<file path="src/rtl/reg_32_pkg.sv">
// Shared widths, memory latency and FSM state encoding for the reg_32 cache.
package reg_32_pkg;
  localparam int ADDR_W    = 4;
  localparam int DATA_W    = 8;
  localparam int TAG_W     = 2;
  localparam int INDEX_W   = 2;
  localparam int MEM_LAT   = 2;
  localparam int LINES     = 1 << INDEX_W;
  localparam int MEM_DEPTH = 1 << ADDR_W;
  localparam int CNT_W     = $clog2(MEM_LAT + 1);

  typedef enum logic [1:0] {
    IDLE        = 2'd0,
    COMPARE_TAG = 2'd1,
    WRITE_BACK  = 2'd2,
    ALLOCATE    = 2'd3
  } state_t;
endpackage

</file>
<file path="src/rtl/reg_32_mem.sv">
// Backing store: 16x8 array initialised to {a, ~a} on reset, with a fixed-latency access counter.
module reg_32_mem
  import reg_32_pkg::*;
(
  input  logic              clk,
  input  logic              rst,
  input  logic              busy,
  input  logic              we,
  input  logic [ADDR_W-1:0] addr,
  input  logic [DATA_W-1:0] wdata,
  output logic [DATA_W-1:0] rdata,
  output logic              done
);

  logic [DATA_W-1:0] mem [MEM_DEPTH];
  logic [CNT_W-1:0]  cnt;

  // done pulses in the last cycle of each MEM_LAT-cycle access window
  assign done  = busy && (cnt == CNT_W'(MEM_LAT - 1));
  assign rdata = mem[addr];

  always_ff @(posedge clk or posedge rst) begin
    if (rst) begin
      cnt <= '0;
    end else if (!busy || done) begin
      cnt <= '0;
    end else begin
      cnt <= cnt + CNT_W'(1);
    end
  end

  always_ff @(posedge clk or posedge rst) begin
    if (rst) begin
      for (int a = 0; a < MEM_DEPTH; a++) begin
        mem[a] <= {ADDR_W'(a), ~ADDR_W'(a)};
      end
    end else if (we) begin
      mem[addr] <= wdata;
    end
  end

endmodule

</file>
<file path="src/rtl/reg_32.sv">
// Direct-mapped, write-back/write-allocate cache of four 1-byte lines in front of reg_32_mem.
module reg_32
  import reg_32_pkg::*;
(
  input  logic              clk,
  input  logic              rst_n,
  input  logic [ADDR_W-1:0] cpu_req_addr,
  input  logic [DATA_W-1:0] cpu_req_datain,
  input  logic              cpu_req_rw,
  input  logic              cpu_req_valid,
  output logic [DATA_W-1:0] cpu_req_dataout,
  output logic              cache_ready
);

  state_t state, next_state;

  logic [ADDR_W-1:0]  req_addr;
  logic [DATA_W-1:0]  req_data;
  logic               req_rw;
  logic [TAG_W-1:0]   req_tag;
  logic [INDEX_W-1:0] req_index;

  logic [LINES-1:0]   line_valid;
  logic [LINES-1:0]   line_dirty;
  logic [TAG_W-1:0]   line_tag  [LINES];
  logic [DATA_W-1:0]  line_data [LINES];

  logic               hit;
  logic               victim_dirty;
  logic               mem_busy;
  logic               mem_we;
  logic               mem_done;
  logic [ADDR_W-1:0]  mem_addr;
  logic [DATA_W-1:0]  mem_rdata;

  assign req_tag      = req_addr[ADDR_W-1:INDEX_W];
  assign req_index    = req_addr[INDEX_W-1:0];
  assign hit          = line_valid[req_index] && (line_tag[req_index] == req_tag);
  assign victim_dirty = line_valid[req_index] && line_dirty[req_index];
  assign cache_ready  = (state == IDLE);

  // During write-back the memory address is the victim's, otherwise the request's
  assign mem_busy = (state == WRITE_BACK) || (state == ALLOCATE);
  assign mem_we   = (state == WRITE_BACK) && mem_done;
  assign mem_addr = (state == WRITE_BACK) ? {line_tag[req_index], req_index} : req_addr;

  reg_32_mem u_mem (
    .clk   (clk),
    .rst   (rst_n),
    .busy  (mem_busy),
    .we    (mem_we),
    .addr  (mem_addr),
    .wdata (line_data[req_index]),
    .rdata (mem_rdata),
    .done  (mem_done)
  );

  always_ff @(posedge clk or posedge rst_n) begin
    if (rst_n) begin
      state <= IDLE;
    end else begin
      state <= next_state;
    end
  end

  always_comb begin
    next_state = state;
    case (state)
      IDLE:        if (cpu_req_valid) next_state = COMPARE_TAG;
      COMPARE_TAG: begin
        if (hit)               next_state = IDLE;
        else if (victim_dirty) next_state = WRITE_BACK;
        else                   next_state = ALLOCATE;
      end
      WRITE_BACK:  if (mem_done) next_state = ALLOCATE;
      ALLOCATE:    if (mem_done) next_state = COMPARE_TAG;
      default:     next_state = IDLE;
    endcase
  end

  // Line fill only happens on the final ALLOCATE edge, so a reset mid-access leaves no partial line
  always_ff @(posedge clk or posedge rst_n) begin
    if (rst_n) begin
      req_addr        <= '0;
      req_data        <= '0;
      req_rw          <= 1'b0;
      cpu_req_dataout <= '0;
      line_valid      <= '0;
      line_dirty      <= '0;
      for (int i = 0; i < LINES; i++) begin
        line_tag[i]  <= '0;
        line_data[i] <= '0;
      end
    end else begin
      case (state)
        IDLE: begin
          if (cpu_req_valid) begin
            req_addr <= cpu_req_addr;
            req_data <= cpu_req_datain;
            req_rw   <= cpu_req_rw;
          end
        end
        COMPARE_TAG: begin
          if (hit) begin
            if (req_rw) begin
              line_data[req_index]  <= req_data;
              line_dirty[req_index] <= 1'b1;
            end else begin
              cpu_req_dataout <= line_data[req_index];
            end
          end
        end
        ALLOCATE: begin
          if (mem_done) begin
            line_data[req_index]  <= mem_rdata;
            line_tag[req_index]   <= req_tag;
            line_valid[req_index] <= 1'b1;
            line_dirty[req_index] <= 1'b0;
          end
        end
        default: ;
      endcase
    end
  end

endmodule

</file>
<file path="config.mk">
export PLATFORM = ihp-sg13g2
export DESIGN_NAME = reg_32
export DESIGN_NICKNAME = d
export VERILOG_FILES = /design/src/rtl/reg_32_pkg.sv /design/src/rtl/reg_32_mem.sv /design/src/rtl/reg_32.sv
export SDC_FILE = /design/constraint.sdc
export NUM_CORES = 1
export LEC_CHECK = 0
export BUFFER_PORTS_ARGS = -buffer_cell sg13g2_buf_1
export CAP_MARGIN = 10
export CORE_ASPECT_RATIO = 0.8
export CORE_MARGIN = 17
export CORE_UTILIZATION = 49
export CTS_CLUSTER_DIAMETER = 40
export DETAILED_ROUTE_END_ITERATION = 7
export PLACE_DENSITY = 0.68
export SLEW_MARGIN = 15
export SYNTH_ARGS = -nofsm -noshare
export SYNTH_HDL_FRONTEND = slang
export SYNTH_SLANG_ARGS = --single-unit
</file>
<file path="constraint.sdc">
create_clock -name clk -period 11.8 [get_ports clk]
set_input_delay 1.18 -clock clk [delete_from_list [all_inputs] [get_ports clk]]
set_output_delay 1.18 -clock clk [all_outputs]
set_load 0.02 [all_outputs]
</file>
==> results.cfg, run 1 <==
[floorplanning]
dieArea_um2 = 49600
tapCellCount = 0
initial_core_util_pct = 49.8
die_width_um = 245
core_area_um2 = 35000
io_pins = 25
core.rowCount = 44
dieHeight_um = 203

[logic_synthesis]
synth_compound_gate_area_share_pct = 9.69
synth.cell_area_um2 = 17400
synth-simple-area-share_pct = 11.7
synth_area_leaders = dfrbpq_1 (57%), mux4_1 (9.0%), mux2_1 (7.2%)
yosys_warnings = 1
post-synth-top-area-fraction_pct = 56.6
synth_area_per_cell_um2 = 20.7
yosysSeqAreaShare_pct = 56.6
ys_ff_latch = 201
synth_comb_area_leader = multiplexers
synth_ff_type = dfrbpq_1
synth_cell_types = 33
synth_xor_area_share_pct = 0.167
synth.area.mux_share_pct = 16.5
yosysTopAreaCell = dfrbpq_1
syn_inst = 841
syn_nets = 857

[clocking]
post-cts-setup-buffers = 0
clk_latency_ns = 0.30
cts_tree = built
clock_path_buffers = 3
htreeDepth = 3
ctsResizeCount = 0
holdBufCountCts = 0
cts_root_buf = buf_8
path_clk_slew_ns = 0.02
cts_made_buffers = 42
cts_sinks = 201

[critical_path]
cp_cell_sequence = buf_1 -> buf_1 -> buf_1 -> buf_1 -> mux4_1 -> buf_1 -> buf_1 -> mux2_1
r2r_start = req_addr[0]
path_common_cell = buf_1
rrSetupSlack_ns = 9.37
setup.worst_path.end_class = flip-flop
crit_slowest_cell = mux4_1
crit_start = req_addr[0]
critical_path_required_ns = 11.97
crit_path_end = u_mem.mem[38]
start_kind = flip-flop
reg2reg_depth = 8
cp.arrival_ns = 2.60
crit_type = flip-flop to flip-flop
slowest_delay_ns = 0.45
worstReg2RegEnd = u_mem.mem[38]
path_max_fanout = 8

[timing]
clock_skew_ns = 0.00676
post-route-period-util_pct = 20.6
setup_viol = 0
maxSlewViolCount = 0
hold_violations = 0
drv_fanout = 0
timing.hold.ws_ns = 0.250
min_period_ns = 2.43
rsz0062_at_grt = no
setup_tns_ns = 0
worst_pin_slew_ns = 0.871
slew_headroom_pct = 65.3
fmax_mhz = 411

[global_route]
grt_pass1_wl_um = 47600
grtUsageTotal_pct = 8.08
grt_pass1_vias = 7013
grt_overflow = 0
grt_max_degree = 9
antenna_found_initial = 0

[pwr]
peakVddDrop_uv = 1680
total_power_mw = 3.14
power.leakage_nw = 1090
powerDensity_nw_per_um2 = 156

[job]
maxCapViolCount = 0

[status]
outcome = finished, final reports clean

[detailed_routing]
num_vias = 6415
routedWlPerCell_um = 31.1
viasPerCell = 6.61
final_antenna_net_count = 0
wl_metal4_um = 397
initialDrtViolationCount = 299
drt-pass1-iter-count = 4
drt-total-wl_um = 30200
wl_metal3_um = 14600
wl_metal2_um = 15200
drc = 0

[placed_design]
portBuffers = 24
hpwl_um = 22600
gp_congestion = 0.438
numPlacedInstances = 899

[layout]
diodes = 0
stdcell_count = 970
fillers = 1699
post-route-util_pct = 57.4
synthToLayoutAreaGrowth_pct = 15.4
fin_nets = 959
drive_gt1_share_pct = 10.5

[hold_path]
hold_path_class = flip-flop to flip-flop
[per-stage QoR]
stage,setup slack (ns),cell area [um^2]
2_1_floorplan,7.00,17400
3_3_place_gp,9.22,17600
3_5_place_dp,9.18,17600
4_1_cts,9.38,20100
5_1_grt,9.25,20100
6_report,9.37,20100
[sequential cells by signal, summed over array words and instances, names as in the netlist]
| signal | cells |
|---|---|
| u_mem.mem | 128 |
| line_data | 32 |
| line_tag | 8 |
| line_valid | 4 |
| req_rw | 1 |
| line_dirty | 4 |
| cpu_req_dataout | 8 |
| u_mem.cnt | 2 |
| req_data | 8 |
| state | 2 |
| req_addr | 4 |
[worst max-delay path: cells and delay by family (launching register included)]
kind	cells	cell delay [ns]
flip-flops	1	0.18
multiplexers	2	0.60
buffers and inverters	6	1.54
[kinds of logic after synthesis]
| logic type | Yosys count |
|---|---|
| mux | 113 |
| buf+inv | 109 |
| flops | 201 |
| xor+xnor | 2 |
| simple gates | 237 |
| compound gates | 179 |
[metal layers]
metal,global-route usage [%],up-vias,share of wire [%]
Metal3,14.5,72,48
Metal1,-,3353,-
Metal4,0,0,1.3
Metal5,0,-,0
Metal2,18.1,2990,50
[cells in the final DEF (no fill, tap or decap), drive strengths merged, types with 2 or more instances in the layout]
master  instances
nor4            5
and2            4
nand3           3
mux2           72
nor2b          11
nand3b          2
nor2          121
nand2b         28
a21oi          93
a221oi          9
nor3           13
buf           189
xnor2           2
o21ai          76
dfrbpq        201
nand2          48
inv            49
mux4           41
[worst min-delay path by stage]
stage | from | end | slack [ns] | depth (start not counted)
4_1_cts | u_mem.cnt[0] | u_mem.cnt[0] | 0.26 | 1
5_1_grt | u_mem.cnt[0] | u_mem.cnt[0] | 0.26 | 1
6_report | u_mem.cnt[0] | u_mem.cnt[0] | 0.25 | 1
3_3_place_gp | u_mem.cnt[0] | u_mem.cnt[0] | 0.24 | 1
2_1_floorplan | u_mem.cnt[0] | u_mem.cnt[0] | 0.23 | 1
3_5_place_dp | u_mem.cnt[0] | u_mem.cnt[0] | 0.25 | 1
[where the power goes]
group	internal, mW	switching, mW
logic	0.370	0.456
clock network	0.648	0.251
registers	1.31	0.103
total	2.33	0.809
[final cells by class]
type | count | area [um^2] | share of cell area (%)
clock buffers | 60 | 2400 | 11.9
clock inverters | 11 | 74.4 | 0.370
inverters | 38 | 212 | 1.06
multi-input cells | 531 | 6620 | 33.0
flip-flops and latches | 201 | 9850 | 49.0
repair buffers | 129 | 936 | 4.66
[cells in the mapped netlist (2+ instances only)]
cell type and n:
nand2_1 46, nor3_1 9, o21ai_1 76, xnor2_1 2, buf_4 8, a221oi_1 9
and2_1 4, nor2_2 20, a21oi_1 91, inv_1 37, nor2b_1 9, nand3b_1 2
dfrbpq_1 201, nor2b_2 2, nand3_1 3, a21oi_2 2, nor4_2 4, nand2b_1 28
mux2_1 69, nand2_2 2, buf_8 2, buf_2 49, mux2_2 3, buf_1 11
nor2_1 101, nor3_2 4, mux4_1 41
Note: power is estimated with default switching activity, not from simulation.
==> run 2: changes to the inputs <==
--- a/config.mk
+++ b/config.mk
@@ -5,6 +5,7 @@
 export SDC_FILE = /design/constraint.sdc
 export NUM_CORES = 1
 export LEC_CHECK = 0
+export ABC_AREA = 1
 export BUFFER_PORTS_ARGS = -buffer_cell sg13g2_buf_1
 export CAP_MARGIN = 10
 export CORE_ASPECT_RATIO = 0.8
@@ -12,7 +13,7 @@
 export CORE_UTILIZATION = 49
 export CTS_CLUSTER_DIAMETER = 40
 export DETAILED_ROUTE_END_ITERATION = 7
-export PLACE_DENSITY = 0.68
+export PLACE_DENSITY = 0.7
 export SLEW_MARGIN = 15
 export SYNTH_ARGS = -nofsm -noshare
 export SYNTH_HDL_FRONTEND = slang
==> constraint.sdc (replaced) <==
create_clock -name clk -period 2.2 [get_ports clk]
set_input_delay 0.22 -clock clk [delete_from_list [all_inputs] [get_ports clk]]
set_output_delay 0.22 -clock clk [all_outputs]
set_load 0.02 [all_outputs]
==> results.cfg, run 2 <==
[global_route]
grt_max_degree = 9
grtUsageTotal_pct = 9.05
grt_pass1_wl_um = 52800
antenna_found_initial = 0
grt_overflow = 0
grt_pass1_vias = 7821

[hold_path]
hold_path_class = input pin to flip-flop

[pwr]
power.leakage_nw = 1090
peakVddDrop_uv = 18100
powerDensity_nw_per_um2 = 780

[logic_synthesis]
ys_ff_latch = 201
synth_area_per_cell_um2 = 16.9
post-synth-top-count-cell = nand2_1
synth_commonest_cells = nand2_1 (265), dfrbpq_1 (201), o21ai_1 (133), inv_1 (75), a22oi_1 (71)
synth_cell_types = 29
yosysTopAreaCell = dfrbpq_1
post-synth-top-area-fraction_pct = 56.4
synth_area_leaders = dfrbpq_1 (56%), nand2_1 (11%), o21ai_1 (6.9%)
syn_inst = 1036
synth.cell_area_um2 = 17500
syn_nets = 1052
yosys_warnings = 1
yosysSeqAreaShare_pct = 56.4
synth_ff_type = dfrbpq_1

[detailed_routing]
drc = 0
drt-total-wl_um = 34400
viasPerCell = 6.44
final_antenna_net_count = 0
routedWlPerCell_um = 29.0
initialDrtViolationCount = 517
num_vias = 7630
drt-pass1-iter-count = 5

[timing]
min_period_ns = 1.98
post-route-period-util_pct = 90.2
rsz0062_at_grt = no
hold_violations = 0
setup_tns_ns = 0
slew_headroom_pct = 84.2
fmax_mhz = 504
clock_skew_ns = 0.00907
maxSlewViolCount = 0
setup_viol = 0
drv_fanout = 0
worst_pin_slew_ns = 0.397

[clocking]
cts_sinks = 201
htreeDepth = 3
cts_root_buf = buf_8
clk_latency_ns = 0.29
cts_made_buffers = 41
path_clk_slew_ns = 0.02
post-cts-setup-buffers = 0
clock_path_buffers = 3
holdBufCountCts = 0
cts_tree = built
ctsResizeCount = 0

[layout]
fin_nets = 1181
stdcell_count = 1185
biggestRegsByFlops = u_mem.mem (128), line_data (32)
drive_gt1_share_pct = 10.5
fillers = 1875
largest_register_ff_count = 128
largest-register = u_mem.mem
layout.cells.most_common = nand2_1
synthToLayoutAreaGrowth_pct = 11.9
layout_common_cells = nand2_1 (265), dfrbpq_1 (201), buf_1 (136)
diodes = 0

[critical_path]
critical_path_required_ns = 2.37
crit_type = flip-flop to flip-flop
start_kind = flip-flop
path_max_fanout = 8
setup.worst_path.end_class = flip-flop
rrSetupSlack_ns = 0.22
cp.arrival_ns = 2.15

[job]
maxCapViolCount = 0

[floorplanning]
tapCellCount = 0
initial_core_util_pct = 49.8
io_pins = 25
die_width_um = 245
dieHeight_um = 203
dieArea_um2 = 49700
core.rowCount = 44
core_area_um2 = 35000

[placed_design]
hpwl_um = 25100
numPlacedInstances = 1122
gp_congestion = 0.487
portBuffers = 24

[status]
outcome = finished, final reports clean
## run 2: changes by cell type in the layout (fill, tap and decap cells not counted), moves of 13 or more
cell	previous run	this run
nand2_1	46	265
a22oi_1	0	71
nor2_1	101	34
a21oi_1	91	26
o21ai_1	76	133
mux2_1	69	18
nand3_1	3	48
mux4_1	41	0
inv_1	44	81
nand2_2	2	34
buf_16	45	32
## run 2: kinds of logic (layout without fill, tap and decap cells)
group | after synthesis | count (layout) | share of synthesized area, %
muxes | 18 | 18 | 1.87
xor gates and xnor gates | 1 | 1 | 0.0831
DFF | 201 | 201 | 56.4
and+or+nand+nor | 440 | 440 | 20.6
AOI/OAI and AO/OA | 234 | 234 | 13.0
buffers and inverters | 142 | 291 | 8.09
## run 2: per-stage QoR
step / cell area, um^2 / util, % / hold slack (ns) / setup slack [ns] / total power, mW
6_report: 19500 / 55.8 / 0.117 / 0.215 / 15.2
3_5_place_dp: 17600 / 50.3 / 0.258 / 0.253 / 11.3
3_3_place_gp: 17600 / 50.3 / 0.256 / 0.296 / 11.2
2_1_floorplan: 17500 / - / 0.241 / 0.0423 / 10.3
5_1_grt: 19500 / 55.8 / 0.0849 / 0.0562 / 15.9
4_1_cts: 19500 / 55.8 / 0.0976 / 0.228 / 15.2
## run 2: metal layers
metal | routed length (um) | global-route usage, % | share of wire (%) | vias up
Metal2 | 16300 | 20.4 | 48 | 3601
Metal1 | - | - | - | 3868
Metal4 | 911 | 0.0527 | 2.7 | 2
Metal5 | 3 | 0 | 0.0087 | -
Metal3 | 17100 | 16.1 | 50 | 159
## run 2: where the power goes
| group | switching (mW) | total, mW | internal [mW] |
|---|---|---|---|
| Combinational | 2.71 | 3.98 | 1.27 |
| Clock | 1.25 | 3.89 | 2.64 |
| Sequential | 0.521 | 7.38 | 6.86 |
| Total | 4.47 | 15.2 | 10.8 |
## run 2: area by class of cell
type / instances / area [um^2] / area share (%)
Clock buffer: 47 / 1810 / 9.24
Clock inverter: 16 / 118 / 0.604
Inverter: 85 / 519 / 2.66
Multi-Input combinational cell: 693 / 6200 / 31.7
Sequential cell: 201 / 9850 / 50.4
Timing Repair Buffer: 143 / 1050 / 5.38
## run 2: worst max-delay path, stage by stage, from the launching register on
cell	delay [ns]
dfrbpq_1	0.28
buf_1	0.15
nand2_2	0.15
inv_2	0.16
buf_1	0.21
buf_1	0.24
nor2b_2	0.20
buf_1	0.23
inv_4	0.11
nand2_1	0.06
nand2_1	0.05
## run 2: worst paths after layout
check	startpoint	to	cells past startpoint
setup / recovery	req_addr[0]	line_data[1]	10
hold / removal	cpu_req_addr[1]	req_addr[1]	3
setup reg to reg	req_addr[0]	line_data[1]	10
hold reg to reg	u_mem.cnt[0]	u_mem.cnt[0]	1
max in group asynchronous	rst_n	u_mem.mem[70]	5
min in group asynchronous	rst_n	req_data[2]	3
==> run 3: changes to the inputs <==
--- a/config.mk
+++ b/config.mk
@@ -14,6 +14,7 @@
 export CTS_CLUSTER_DIAMETER = 40
 export DETAILED_ROUTE_END_ITERATION = 7
 export PLACE_DENSITY = 0.7
+export SETUP_SLACK_MARGIN = 0.3
 export SLEW_MARGIN = 15
 export SYNTH_ARGS = -nofsm -noshare
 export SYNTH_HDL_FRONTEND = slang
==> results.cfg, run 3 (synthesis gave the netlist of run 2 again) <==
[floorplanning]
io_pins = 25
die_width_um = 245
core_area_um2 = 35000
core.rowCount = 44
dieHeight_um = 203
tapCellCount = 0
dieArea_um2 = 49700
initial_core_util_pct = 49.8

[critical_path]
cp_cell_sequence = nor2_2 -> buf_2 -> buf_1 -> buf_2 -> a22oi_1 -> nand2_1 -> nand3_1 -> nand2_1 -> nor2b_1 -> nand2_1 -> nand3_1 -> nand2_1
crit_type = flip-flop to flip-flop
slowest_delay_ns = 0.26
path_common_cell = nand2_1
critical_path_required_ns = 2.36
crit_buf_inv = 3
cp_top_family = simple AND/OR/NAND/NOR gates
crit_slowest_cell = dfrbpq_1
setup.worst_path.end_class = flip-flop
start_kind = flip-flop
reg2reg_depth = 12
cp.arrival_ns = 1.95
path_max_fanout = 7
crit_cells = 12

[clocking]
cts_tree = built
cts_made_buffers = 41
clk_latency_ns = 0.29
htreeDepth = 3
holdBufCountCts = 0
path_clk_slew_ns = 0.02
cts_root_buf = buf_8
clock_path_buffers = 3
cts_sinks = 201

[pwr]
powerDensity_nw_per_um2 = 784
peakVddDrop_uv = 16900
total_power_mw = 15.4
power.leakage_nw = 1090

[timing]
maxSlewViolCount = 0
worst_pin_slew_ns = 0.306
rsz0062_at_grt = no
hold_violations = 0
fmax_mhz = 561
setup_tns_ns = 0
min_period_ns = 1.78
drv_fanout = 0
clock_skew_ns = 0.00564
post-route-period-util_pct = 81.0
setup_viol = 0
slew_headroom_pct = 87.8

[placed_design]
portBuffers = 24
gp_congestion = 0.483
numPlacedInstances = 1118
hpwl_um = 25800

[detailed_routing]
initialDrtViolationCount = 435
routedWlPerCell_um = 29.3
viasPerCell = 6.47
drc = 0
drt-pass1-iter-count = 5
drt-total-wl_um = 34900
num_vias = 7682
final_antenna_net_count = 0

[layout]
layout.cells.most_common = nand2_1
largest_register_ff_count = 128
stdcell_count = 1188
drive_gt1_share_pct = 11.3
synthToLayoutAreaGrowth_pct = 12.5
diodes = 0
fin_nets = 1186
largest-register = u_mem.mem
layout_common_cells = nand2_1 (264), dfrbpq_1 (201), o21ai_1 (133)
biggestRegsByFlops = u_mem.mem (128), line_data (32)
fillers = 1860

[hold_path]
hold_path_class = input pin to flip-flop
hold_depth = 2

[status]
outcome = finished, final reports clean

[global_route]
antenna_found_initial = 0
grt_pass1_wl_um = 53500
grtUsageTotal_pct = 9.11
grt_pass1_vias = 7845
grt_max_degree = 9
grt_overflow = 0

[job]
maxCapViolCount = 0
run 3: layout make-up:
class | count | area, um^2 | share of cell area [%]
Clock buffer | 48 | 1850 | 9.43
Clock inverter | 13 | 83.5 | 0.425
Inverter | 85 | 523 | 2.66
Multi-Input combinational cell | 693 | 6210 | 31.6
Sequential cell | 201 | 9850 | 50.1
Timing Repair Buffer | 148 | 1120 | 5.72
run 3: through the flow:
stage | setup slack, ns | utilization [%] | hold WS (ns) | cell area, um^2
after floorplan | 0.890 | - | 0.241 | 17500
after global placement | 0.232 | 50.2 | 0.256 | 17600
after detailed placement | 0.234 | 50.2 | 0.264 | 17600
after CTS | 0.280 | 55.8 | 0.0998 | 19600
after global routing | 0.312 | 56.0 | 0.0931 | 19600
final | 0.418 | 56.0 | 0.122 | 19600
run 3: layer usage:
metal	track usage, %	vias to the layer above	routed length [um]
Metal1	-	3873	-
Metal5	0	-	132
Metal4	0.140	15	977
Metal3	16.4	181	17100
Metal2	20.2	3613	16600
run 3: what timing repair did:
action,CTS,global route
gates cloned,0,0
pin swaps,0,1
resized for setup,5,10
setup endpoints to repair,47,106
endpoints found under the hold margin,0,0
setup buffers,2,7
run 3: where the power goes:
part | internal [mW] | switching (mW)
clock network | 2.70 | 1.24
logic | 1.31 | 2.78
registers | 6.86 | 0.509
total | 10.9 | 4.52
run 3: worst paths after layout:
path                                           end  slack, ns             from
worst max-delay path                 line_data[19]       0.42      req_addr[0]
worst min-delay path                   req_addr[3]       0.12  cpu_req_addr[3]
min in group asynchronous       cpu_req_dataout[3]       0.21            rst_n
worst min register to register        u_mem.cnt[1]       0.27     u_mem.cnt[1]
max in group asynchronous              req_addr[0]       1.31            rst_n
worst max register to register       line_data[19]       0.42      req_addr[0]
